==> src/rtl/mesh_wormhole_ni_tx_pkg.sv <==
// Shared flit definitions for the wormhole mesh: flit ID codes, flit width,
// HEAD field offsets (also used by the node routing logic) and NI FSM states.
package mesh_wormhole_ni_tx_pkg;

   // Flit type codes; 2'b00 is reserved as invalid and never emitted.
   localparam logic [1:0] FlitInvalid = 2'b00;
   localparam logic [1:0] FlitHead    = 2'b01;
   localparam logic [1:0] FlitBody    = 2'b10;
   localparam logic [1:0] FlitTail    = 2'b11;

   // Full flit width, laid out as {id, data}.
   function automatic int unsigned calc_flit_w(input int unsigned id_w,
                                               input int unsigned data_w);
      return id_w + data_w;
   endfunction

   // Data-field range of a flit: data occupies [data_w-1:0] below the ID.
   function automatic int unsigned calc_data_range(input int unsigned data_w);
      return data_w - 1;
   endfunction

   // HEAD layout: row in the MSBs, column just below, hop count in the LSBs.
   function automatic int unsigned head_row_lsb(input int unsigned data_w,
                                                input int unsigned row_w);
      return data_w - row_w;
   endfunction

   function automatic int unsigned head_col_lsb(input int unsigned data_w,
                                                input int unsigned row_w,
                                                input int unsigned col_w);
      return data_w - row_w - col_w;
   endfunction

   typedef enum logic [0:0] {
      StIdle,
      StPayload
   } ni_tx_state_e;

endpackage

==> src/rtl/mesh_wormhole_ni_tx.sv <==
// Network-interface transmitter: turns a request plus payload stream into a
// HEAD/BODY.../TAIL worm on one node input channel, one flit per cycle.
module mesh_wormhole_ni_tx
   import mesh_wormhole_ni_tx_pkg::*;
#(
   parameter int unsigned FLIT_DATA_W = 8,
   parameter int unsigned FLIT_ID_W   = 2,
   parameter int unsigned HOP_CNT_W   = 4,
   parameter int unsigned ROW_ADDR_W  = 2,
   parameter int unsigned COL_ADDR_W  = 2,
   parameter int unsigned LEN_W       = 4,
   localparam int unsigned FLIT_W     = calc_flit_w(FLIT_ID_W, FLIT_DATA_W)
) (
   input  logic                   clk_i,
   input  logic                   rst_ni,
   input  logic                   pkt_vld_i,
   output logic                   pkt_rdy_o,
   input  logic [ROW_ADDR_W-1:0]  pkt_dst_row_i,
   input  logic [COL_ADDR_W-1:0]  pkt_dst_col_i,
   input  logic [LEN_W-1:0]       pkt_len_i,
   input  logic [FLIT_DATA_W-1:0] data_i,
   input  logic                   data_vld_i,
   output logic                   data_rdy_o,
   output logic [FLIT_W-1:0]      out_chan_data_o,
   output logic                   out_chan_vld_o,
   input  logic                   out_chan_rdy_i,
   output logic                   pkt_sent_o,
   output logic                   len_err_o
);

   localparam int unsigned DataMsb    = calc_data_range(FLIT_DATA_W);
   localparam int unsigned HeadRowLsb = head_row_lsb(FLIT_DATA_W, ROW_ADDR_W);
   localparam int unsigned HeadColLsb = head_col_lsb(FLIT_DATA_W, ROW_ADDR_W, COL_ADDR_W);

   if (FLIT_DATA_W < ROW_ADDR_W + COL_ADDR_W + HOP_CNT_W) begin : g_head_too_narrow
      $error("FLIT_DATA_W cannot hold the HEAD row, column and hop fields");
   end

   ni_tx_state_e             state_q;
   logic [LEN_W-1:0]         cnt_q;
   logic                     out_vld_q;
   logic [FLIT_W-1:0]        out_flit_q;

   logic                     load_ok;
   logic                     pkt_hs;
   logic                     data_hs;
   logic                     len_zero;
   logic                     last_word;
   logic [FLIT_DATA_W-1:0]   head_data;
   logic [FLIT_ID_W-1:0]     out_id;

   // Output register can take a new flit when empty or draining this cycle.
   assign load_ok   = !out_vld_q || out_chan_rdy_i;
   assign pkt_hs    = pkt_vld_i && pkt_rdy_o;
   assign data_hs   = data_vld_i && data_rdy_o;
   assign len_zero  = (pkt_len_i == '0);
   assign last_word = (cnt_q == LEN_W'(1));
   assign out_id    = out_flit_q[FLIT_W-1 -: FLIT_ID_W];

   // HEAD payload: destination in the MSBs, hop count and padding zeroed.
   always_comb begin
      head_data = '0;
      head_data[HeadRowLsb +: ROW_ADDR_W] = pkt_dst_row_i;
      head_data[HeadColLsb +: COL_ADDR_W] = pkt_dst_col_i;
   end

   // Ready decode: one of the two request sides, only while out of reset.
   always_comb begin
      pkt_rdy_o  = 1'b0;
      data_rdy_o = 1'b0;
      if (rst_ni) begin
         pkt_rdy_o  = (state_q == StIdle) && load_ok;
         data_rdy_o = (state_q == StPayload) && load_ok;
      end
   end

   // Status pulses, both tied to the handshake cycle that causes them.
   always_comb begin
      len_err_o  = pkt_hs && len_zero;
      pkt_sent_o = out_vld_q && out_chan_rdy_i && (out_id == FLIT_ID_W'(FlitTail));
   end

   // Packetizer FSM with payload counter and the single output flit register.
   always_ff @(posedge clk_i or negedge rst_ni) begin
      if (!rst_ni) begin
         state_q    <= StIdle;
         cnt_q      <= '0;
         out_vld_q  <= 1'b0;
         out_flit_q <= '0;
      end else begin
         unique case (state_q)
            StIdle: begin
               if (pkt_hs && !len_zero) begin
                  cnt_q      <= pkt_len_i;
                  out_vld_q  <= 1'b1;
                  out_flit_q <= {FLIT_ID_W'(FlitHead), head_data};
                  state_q    <= StPayload;
               end else if (load_ok) begin
                  out_vld_q <= 1'b0;
               end
            end
            StPayload: begin
               if (data_hs) begin
                  cnt_q      <= cnt_q - LEN_W'(1);
                  out_vld_q  <= 1'b1;
                  out_flit_q <= {last_word ? FLIT_ID_W'(FlitTail) : FLIT_ID_W'(FlitBody),
                                 data_i[DataMsb:0]};
                  if (last_word) begin
                     state_q <= StIdle;
                  end
               end else if (load_ok) begin
                  out_vld_q <= 1'b0;
               end
            end
            default: state_q <= StIdle;
         endcase
      end
   end

   assign out_chan_vld_o  = out_vld_q;
   assign out_chan_data_o = out_flit_q;

endmodule

==> config.mk <==
export PLATFORM = asap7
export DESIGN_NAME = mesh_wormhole_ni_tx
export DESIGN_NICKNAME = d
export VERILOG_FILES = /design/src/rtl/mesh_wormhole_ni_tx_pkg.sv /design/src/rtl/mesh_wormhole_ni_tx.sv
export SDC_FILE = /design/constraint.sdc
export NUM_CORES = 1
export LEC_CHECK = 0
export BUFFER_PORTS_ARGS = -buffer_cell BUFx2_ASAP7_75t_R
export CORE_MARGIN = 1
export CORE_UTILIZATION = 54
export CORNER = TC
export DETAILED_ROUTE_END_ITERATION = 10
export PLACE_DENSITY = 0.85
export SLEW_MARGIN = 10
export SYNTH_ARGS = -nofsm -noshare
export SYNTH_HDL_FRONTEND = slang
export SYNTH_SLANG_ARGS = --single-unit
==> constraint.sdc <==
# times in ps, capacitances in fF
create_clock -name clk_i -period 630 [get_ports clk_i]
set_input_delay 31.5 -clock clk_i [delete_from_list [all_inputs] [get_ports clk_i]]
set_output_delay 31.5 -clock clk_i [all_outputs]
set_load 2 [all_outputs]
==> results of run 1 <==
[timing repair]
item / CTS / global route
hold buffers: 1 / 0
gates resized for setup: 0 / 0
endpoints found under the hold margin: 16 / 0
setup buffers: 0 / 0
[worst paths after layout]
kind | slack (ps) | from | to | cells past startpoint
max | 332 | state_q | out_chan_data_o[3] | 4
min | 5 | rst_ni | out_chan_data_o[4] | 2
max reg2reg | 332 | state_q | out_chan_data_o[3] | 4
min reg2reg | 66 | out_chan_data_o[1] | out_chan_data_o[1] | 2
max in group asynchronous | 598 | rst_ni | out_chan_data_o[0] | 2
min in group clk_i | 6 | data_i[0] | out_chan_data_o[0] | 2
[metrics by stage]
step	instance area (um2)	std cells	worst slack [ps]	power (uW)
CTS	17.8	188	333	163
finish	17.8	188	332	163
global placement	17.3	183	340	143
detailed placement	17.3	183	334	144
floorplan	14.1	116	385	125
global route	17.8	188	320	169
[registers in the layout, summed over array words and instances (netlist names)]
name / count
state_q: 1
out_chan_data_o: 10
out_chan_vld_o: 1
cnt_q: 4
[critical path, stage by stage (launching register included)]
cell and delay [ps]:
DFFASRHQNx1 102, OA211x2 74, NAND3x2 38, AND2x2 38
AO32x1 29
[where the power goes]
part	switching, uW	internal, uW	total [uW]
clock	9.72	10.2	19.9
sequential	10.8	48.9	59.7
combinational	39.3	44.1	83.4
[cells by family after synthesis]
logic type | share of synthesized area [%]
DFF | 45.0
AOI/OAI and AO/OA | 21.0
and+or+nand+nor | 23.9
buffers and inverters | 9.74
other | 0.325
[cell usage in the layout (no fill, tap or decap), types with 4 or more instances in the layout]
master,Yosys,final
AND2x2,7,7
AND3x1,7,7
AO21x1,9,9
AO32x1,4,4
BUFx2,2,39
DFFASRHQNx1,16,16
INVx1,20,20
OA21x2,5,5
OR3x1,6,6
TIEHIx1,1,16
[layout make-up]
class / instances / area [um2] / share of cell area (%)
inverters: 20 / 0.875 / 4.93
multi-input cells: 60 / 6.05 / 34.1
well taps: 36 / 1.05 / 5.91
tie cells: 16 / 0.700 / 3.94
repair buffers: 36 / 2.62 / 14.8
flip-flops and latches: 16 / 6.07 / 34.2
clock buffers: 4 / 0.394 / 2.22
[layer usage]
layer  wire [um]  GRT usage (%)
M2            94           14.9
M3           139           13.7
M4            34           3.71
M5            23           5.00
M6             0              0
M7             0              0
==> metrics.md, run 1 <==
| Metric | Value |
|---|---|
| Clock tree buffer depth | `2` |
| Num CTS Buffers | `3` |
| Endpoint type of the worst setup path | `flop` |
| Rows | `18` |
| First-pass iteration count of the detailed router | `2` |
| N_diodes | `0` |
| Flops & latches, synth | `16` |
| Post-synth top flop | `DFFASRHQNx1` |
| First-iteration detailed-routing DRC count | `10` |
| Distinct cells, synth | `23` |
| Relative slew slack | `68.3%` |
| Final Net Count | `around 170` |
| CP Data Required Time | `roughly 660 ps` |
| Yosys top cell area share | `45.0%` |
| DRC violations left | `0` |
| Clk root buf | `BUFx2` |
| Slew @ Worst Pin | `around 100 ps` |
| Mapped Cells | `around 100` |
| Syn Area/Cell | `0.133 um2` |
| Number of routed nets with antenna violations | `0` |
| Final core utilization | `73.6%` |
| H-tree depth | `1` |
| Synthesized area | `between 10 and 15 um2` |
| Total GRT Usage | `about 7.5%` |
| Setup TNS | `0 ps` |
| Pins Over Slew Limit | `0` |
| Vias in the first global route | `roughly 1000` |
| Worst setup SP type | `flop` |
| Setup violations, final | `0` |
| Worst vdd ir | `around 0.0036 V` |
| Final hold vios | `0` |
| FMAX | `~3.4 GHz` |
| Top cells by count, synth | `INVx1 (20), DFFASRHQNx1 (16), AO21x1 (9), AND2x2 (7), AND3x1 (7)` |
| Async S/R FF share, synth | `between 90% and 100%` |
| Power Density | `~9000 nW/um2` |
| Yosys warning count | `1` |
| DP HPWL | `roughly 230 um` |
| Share of cells above drive strength 1 | `around two fifths` |
| Clock-pin slew on the worst setup and hold paths | `roughly 29 ps` |
| Max FO, Critical Path | `15` |
| Num Clock Sinks | `16` |
| Fin Hold WS | `5.13 ps` |
| Worst hold path class | `in -> async` |
| Critical path type | `reg -> reg` |
| RePlAce Congestion | `0.531` |
| I/O pin cnt | `36` |
| Period utilisation layout | `between 40 and 50%` |
| Count leader, synth | `INVx1` |
| Largest net degree at the start of global routing | `20` |
| Die Ht | `roughly 7.0 um` |
| Initial Utilization | `55.8%` |
| Total gr overflow | `0` |
| Seq/Total Area, Yosys | `around 45%` |
| First-pass GRT wire length | `467 um` |
| Worst-Skew Late Latency | `roughly 45 ps` |
| Crit path DAT | `~330 ps` |
| Worst-case clock skew | `3.76 ps` |
| IO buf count | `35` |
| Largest area contributor in the netlist | `DFFASRHQNx1` |
| Leakage power | `0.0117 uW` |
| Status | `completed` |
| RSZ-0062 raised after global routing | `false` |
| Tmin final | `slightly below 300 ps` |
| Via density | `6.04` |
| Area growth, synth to finish | `31.8%` |
| CTS tree | `done` |
| Via count | `1135` |
| Synth area leaders | `DFFASRHQNx1 (45%), INVx1 (6.5%), AO21x1 (5.8%)` |
| Core area | `roughly 24 um2` |
| Drt total wl | `approximately 290 um` |
| Die width | `between 6 and 7 um` |
| Max-Cap Viols | `0` |
| Die ar. | `a little under 50 um2` |
| Filler Cell Count | `approximately 140` |
| Average wire per standard cell | `1.55 um` |
No activity file was read; power rests on OpenSTA's default activity.
==> run 2, diff against run 1 <==
--- a/config.mk
+++ b/config.mk
@@ -5,12 +5,13 @@
 export SDC_FILE = /design/constraint.sdc
 export NUM_CORES = 1
 export LEC_CHECK = 0
+export ABC_AREA = 1
 export BUFFER_PORTS_ARGS = -buffer_cell BUFx2_ASAP7_75t_R
 export CORE_MARGIN = 1
-export CORE_UTILIZATION = 54
+export CORE_UTILIZATION = 52
 export CORNER = TC
 export DETAILED_ROUTE_END_ITERATION = 10
-export PLACE_DENSITY = 0.85
+export PLACE_DENSITY = 0.81
 export SLEW_MARGIN = 10
 export SYNTH_ARGS = -nofsm -noshare
 export SYNTH_HDL_FRONTEND = slang
==> constraint.sdc (replaced) <==
# times in ps, capacitances in fF
create_clock -name clk_i -period 290 [get_ports clk_i]
set_input_delay 14.5 -clock clk_i [delete_from_list [all_inputs] [get_ports clk_i]]
set_output_delay 14.5 -clock clk_i [all_outputs]
set_load 2 [all_outputs]
==> run 2 against run 1 <==
Net effect:
- synthesized cell count rose by 8.9%
- area after synthesis grew 14%
- sequential share of layout area shrank 4.4 points
- fmax rose by 18%
- clock-buffer cell count did not move
- critical path type unchanged
- highest routed layer unchanged
==> metrics.md, run 2 <==
| Metric | Value |
|---|---|
| Async S/R FF share, synth | `100%` |
| Final std cells w/o fill | `210` |
| Average wire per standard cell | `1.39 um` |
| IO buf count | `35` |
| Commonest cells after routing, fill and taps aside | `BUFx2 (46), INVx1 (22), DFFASRHQNx1 (16), TIEHIx1 (16), OAI21x1 (11)` |
| Count leader, synth | `INVx1` |
| Power Density | `~14000 nW/um2` |
| Top cells by count, synth | `INVx1 (22), DFFASRHQNx1 (16), OAI21x1 (11), NAND2x2 (10)` |
| Period utilisation layout | `roughly 87%` |
| RePlAce Congestion | `between 0.4 and 0.5` |
| HP Start | `data_i[1]` |
| Clock-pin slew on the worst setup and hold paths | `between 20 and 30 ps` |
| Slew @ Worst Pin | `between 50 and 60 ps` |
| Area growth, synth to finish | `33.0%` |
| Critical path type | `reg -> reg` |
| Reg2reg path depth | `7` |
| Max reg flops | `10` |
| I/O pin cnt | `36` |
| Crit path cell chain | `NOR2x2 > INVx3 > NAND3x2 > OAI21x1 > BUFx6f > NAND2x1 > OAI21x1` |
| First-pass iteration count of the detailed router | `2` |
| Num CTS Buffers | `3` |
| Dpl cells | `roughly 200` |
| Worst vdd ir | `around 0.007 V` |
| Seq. cell area | `between 6 and 7 um2` |
| Buf/Inv on CP | `2` |
| Max-Cap Viols | `0` |
| Pins Over Slew Limit | `0` |
| Rows | `19` |
| Final Net Count | `about 190` |
| Clock tree buffer depth | `2` |
| Worst hold path class | `in -> reg` |
| Fin Hold WS | `~1.9 ps` |
| Number of routed nets with antenna violations | `0` |
| Largest net degree at the start of global routing | `23` |
| Post-DP Area | `a little under 20 um2` |
| Synthesized area | `approximately 15 um2` |
| Status | `completed` |
| Cts hold-fix bufs | `7` |
| Clk root buf | `BUFx2` |
| Setup bufs post-CTS | `0` |
| DP HPWL | `about 230 um` |
| Yosys warning count | `1` |
| Crit path DAT | `roughly 290 ps` |
| Total GRT Usage | `slightly below 7%` |
| Dpl ws | `39.1 ps` |
| Num Clock Sinks | `16` |
| RSZ-0062 raised after global routing | `false` |
| Worst setup startpoint | `out_chan_vld_o` |
| Worst-case clock skew | `approximately 3.1 ps` |
| Synth area leaders | `DFFASRHQNx1 (40%), NAND2x2 (9.5%), OAI21x1 (8.4%)` |
| N_diodes | `0` |
| Via count | `between 1000 and 1500` |
| Die ar. | `55.2 um2` |
| Worst path top cell family by delay | `simple AND/OR/NAND/NOR gates` |
| CTS tree | `done` |
| FMAX | `3.95 GHz` |
| Setup violations, final | `0` |
| CP dominant cell by count | `OAI21x1` |
| Mapped Cells | `110` |
| Max FO, Critical Path | `22` |
| H-tree depth | `1` |
| Final instance area | `20.4 um2` |
| DRC violations left | `0` |
| Final hold vios | `0` |
| Share of cells above drive strength 1 | `~46%` |
| First-iteration detailed-routing DRC count | `15` |
| Reg-to-Reg Start | `out_chan_vld_o` |
| Filler Cell Count | `~140` |
| Post-synth top flop | `DFFASRHQNx1` |
| CP Data Required Time | `roughly 330 ps` |
| Syn Area/Cell | `roughly 0.14 um2` |
| Endpoint type of the worst setup path | `flop` |
| Post-cts gate resize count | `0` |
| Die width | `7.43 um` |
| Setup TNS | `0 ps` |
| First-pass GRT wire length | `486 um` |
| Drt total wl | `292 um` |
| Via density | `between 5 and 6` |
| Core area | `around 28 um2` |
| Relative slew slack | `81.3%` |
| Commonest non-fill, non-tap cell in the layout | `BUFx2` |
| Total gr overflow | `0` |
| Leakage power | `about 0.015 uW` |
| Vias in the first global route | `roughly 1100` |
| CP max stage cell | `DFFASRHQNx1` |
| Setup WS post-layout | `about 37 ps` |
| Flops & latches, synth | `16` |
| Tmin final | `roughly 250 ps` |
| Initial Utilization | `between 50 and 60%` |
| Distinct cells, synth | `24` |
| Largest area contributor in the netlist | `DFFASRHQNx1` |
| WP depth | `7` |
| Seq/Total Area, Yosys | `39.5%` |
| Worst-Skew Late Latency | `44 ps` |
| Multi-input logic area | `about 7.6 um2` |
| WHS Path Cells | `4` |
| Yosys top cell area share | `39.5%` |
| Die Ht | `~7.4 um` |
| Max incr delay on CP | `between 70 and 80 ps` |
| Worst setup SP type | `flop` |
## run 2: cell type report
type	count	area share (%)
tap	38	5.43
clock buffer	4	1.93
sequential	16	29.7
inverter	24	5.36
multi-input combinational	66	37.2
tie	16	3.43
timing repair buffer	46	16.9
## run 2: cells by family (layout without fill, tap and decap cells)
group                  count (synthesis)  in the layout  synth area share (%)
AND/OR/NAND/NOR                       38             38                  28.7
buffers and inverters                 27             74                  10.7
AO/OA/AOI/OAI                         26             26                  18.7
flip-flops                            16             16                  39.5
XOR/XNOR                               2              2                  2.09
other                                  1             16                 0.285
## run 2: metal layers
metal	vias to the layer above	global-route usage, %	wire length [um]
M1	443	-	-
M2	575	13.4	98
M3	61	13.9	153
M4	23	1.59	18
M5	0	4.21	20
M6	0	0	0
M7	-	0	0
## run 2: report_power, final
part           switching [uW]  leakage, uW  internal (uW)
combinational            70.5       0.0116           64.4
clock                    21.0     0.000443           22.2
sequential               22.0      0.00278           87.2
## run 2: worst paths after layout
kind	endpoint	slack, ps
max in group asynchronous	out_chan_data_o[6]	247
min reg2reg	out_chan_data_o[3]	55
max reg2reg	cnt_q[2]	37
min in group asynchronous	state_q	17
max	cnt_q[2]	37
min	out_chan_data_o[1]	2
## run 2: through the flow
stage	total power, uW	utilization [%]
4_1_cts	288	73.4
5_1_grt	298	73.7
3_5_place_dp	245	70.2
2_1_floorplan	216	-
6_report	287	73.7
3_3_place_gp	242	70.2
## run 2: worst reg2reg max path, stage by stage, from the launching register on
cell and delay, ps:
DFFASRHQNx1 75, NOR2x2 30, INVx3 15, NAND3x2 29, OAI21x1 21, BUFx6f 36, NAND2x1 29, OAI21x1 14
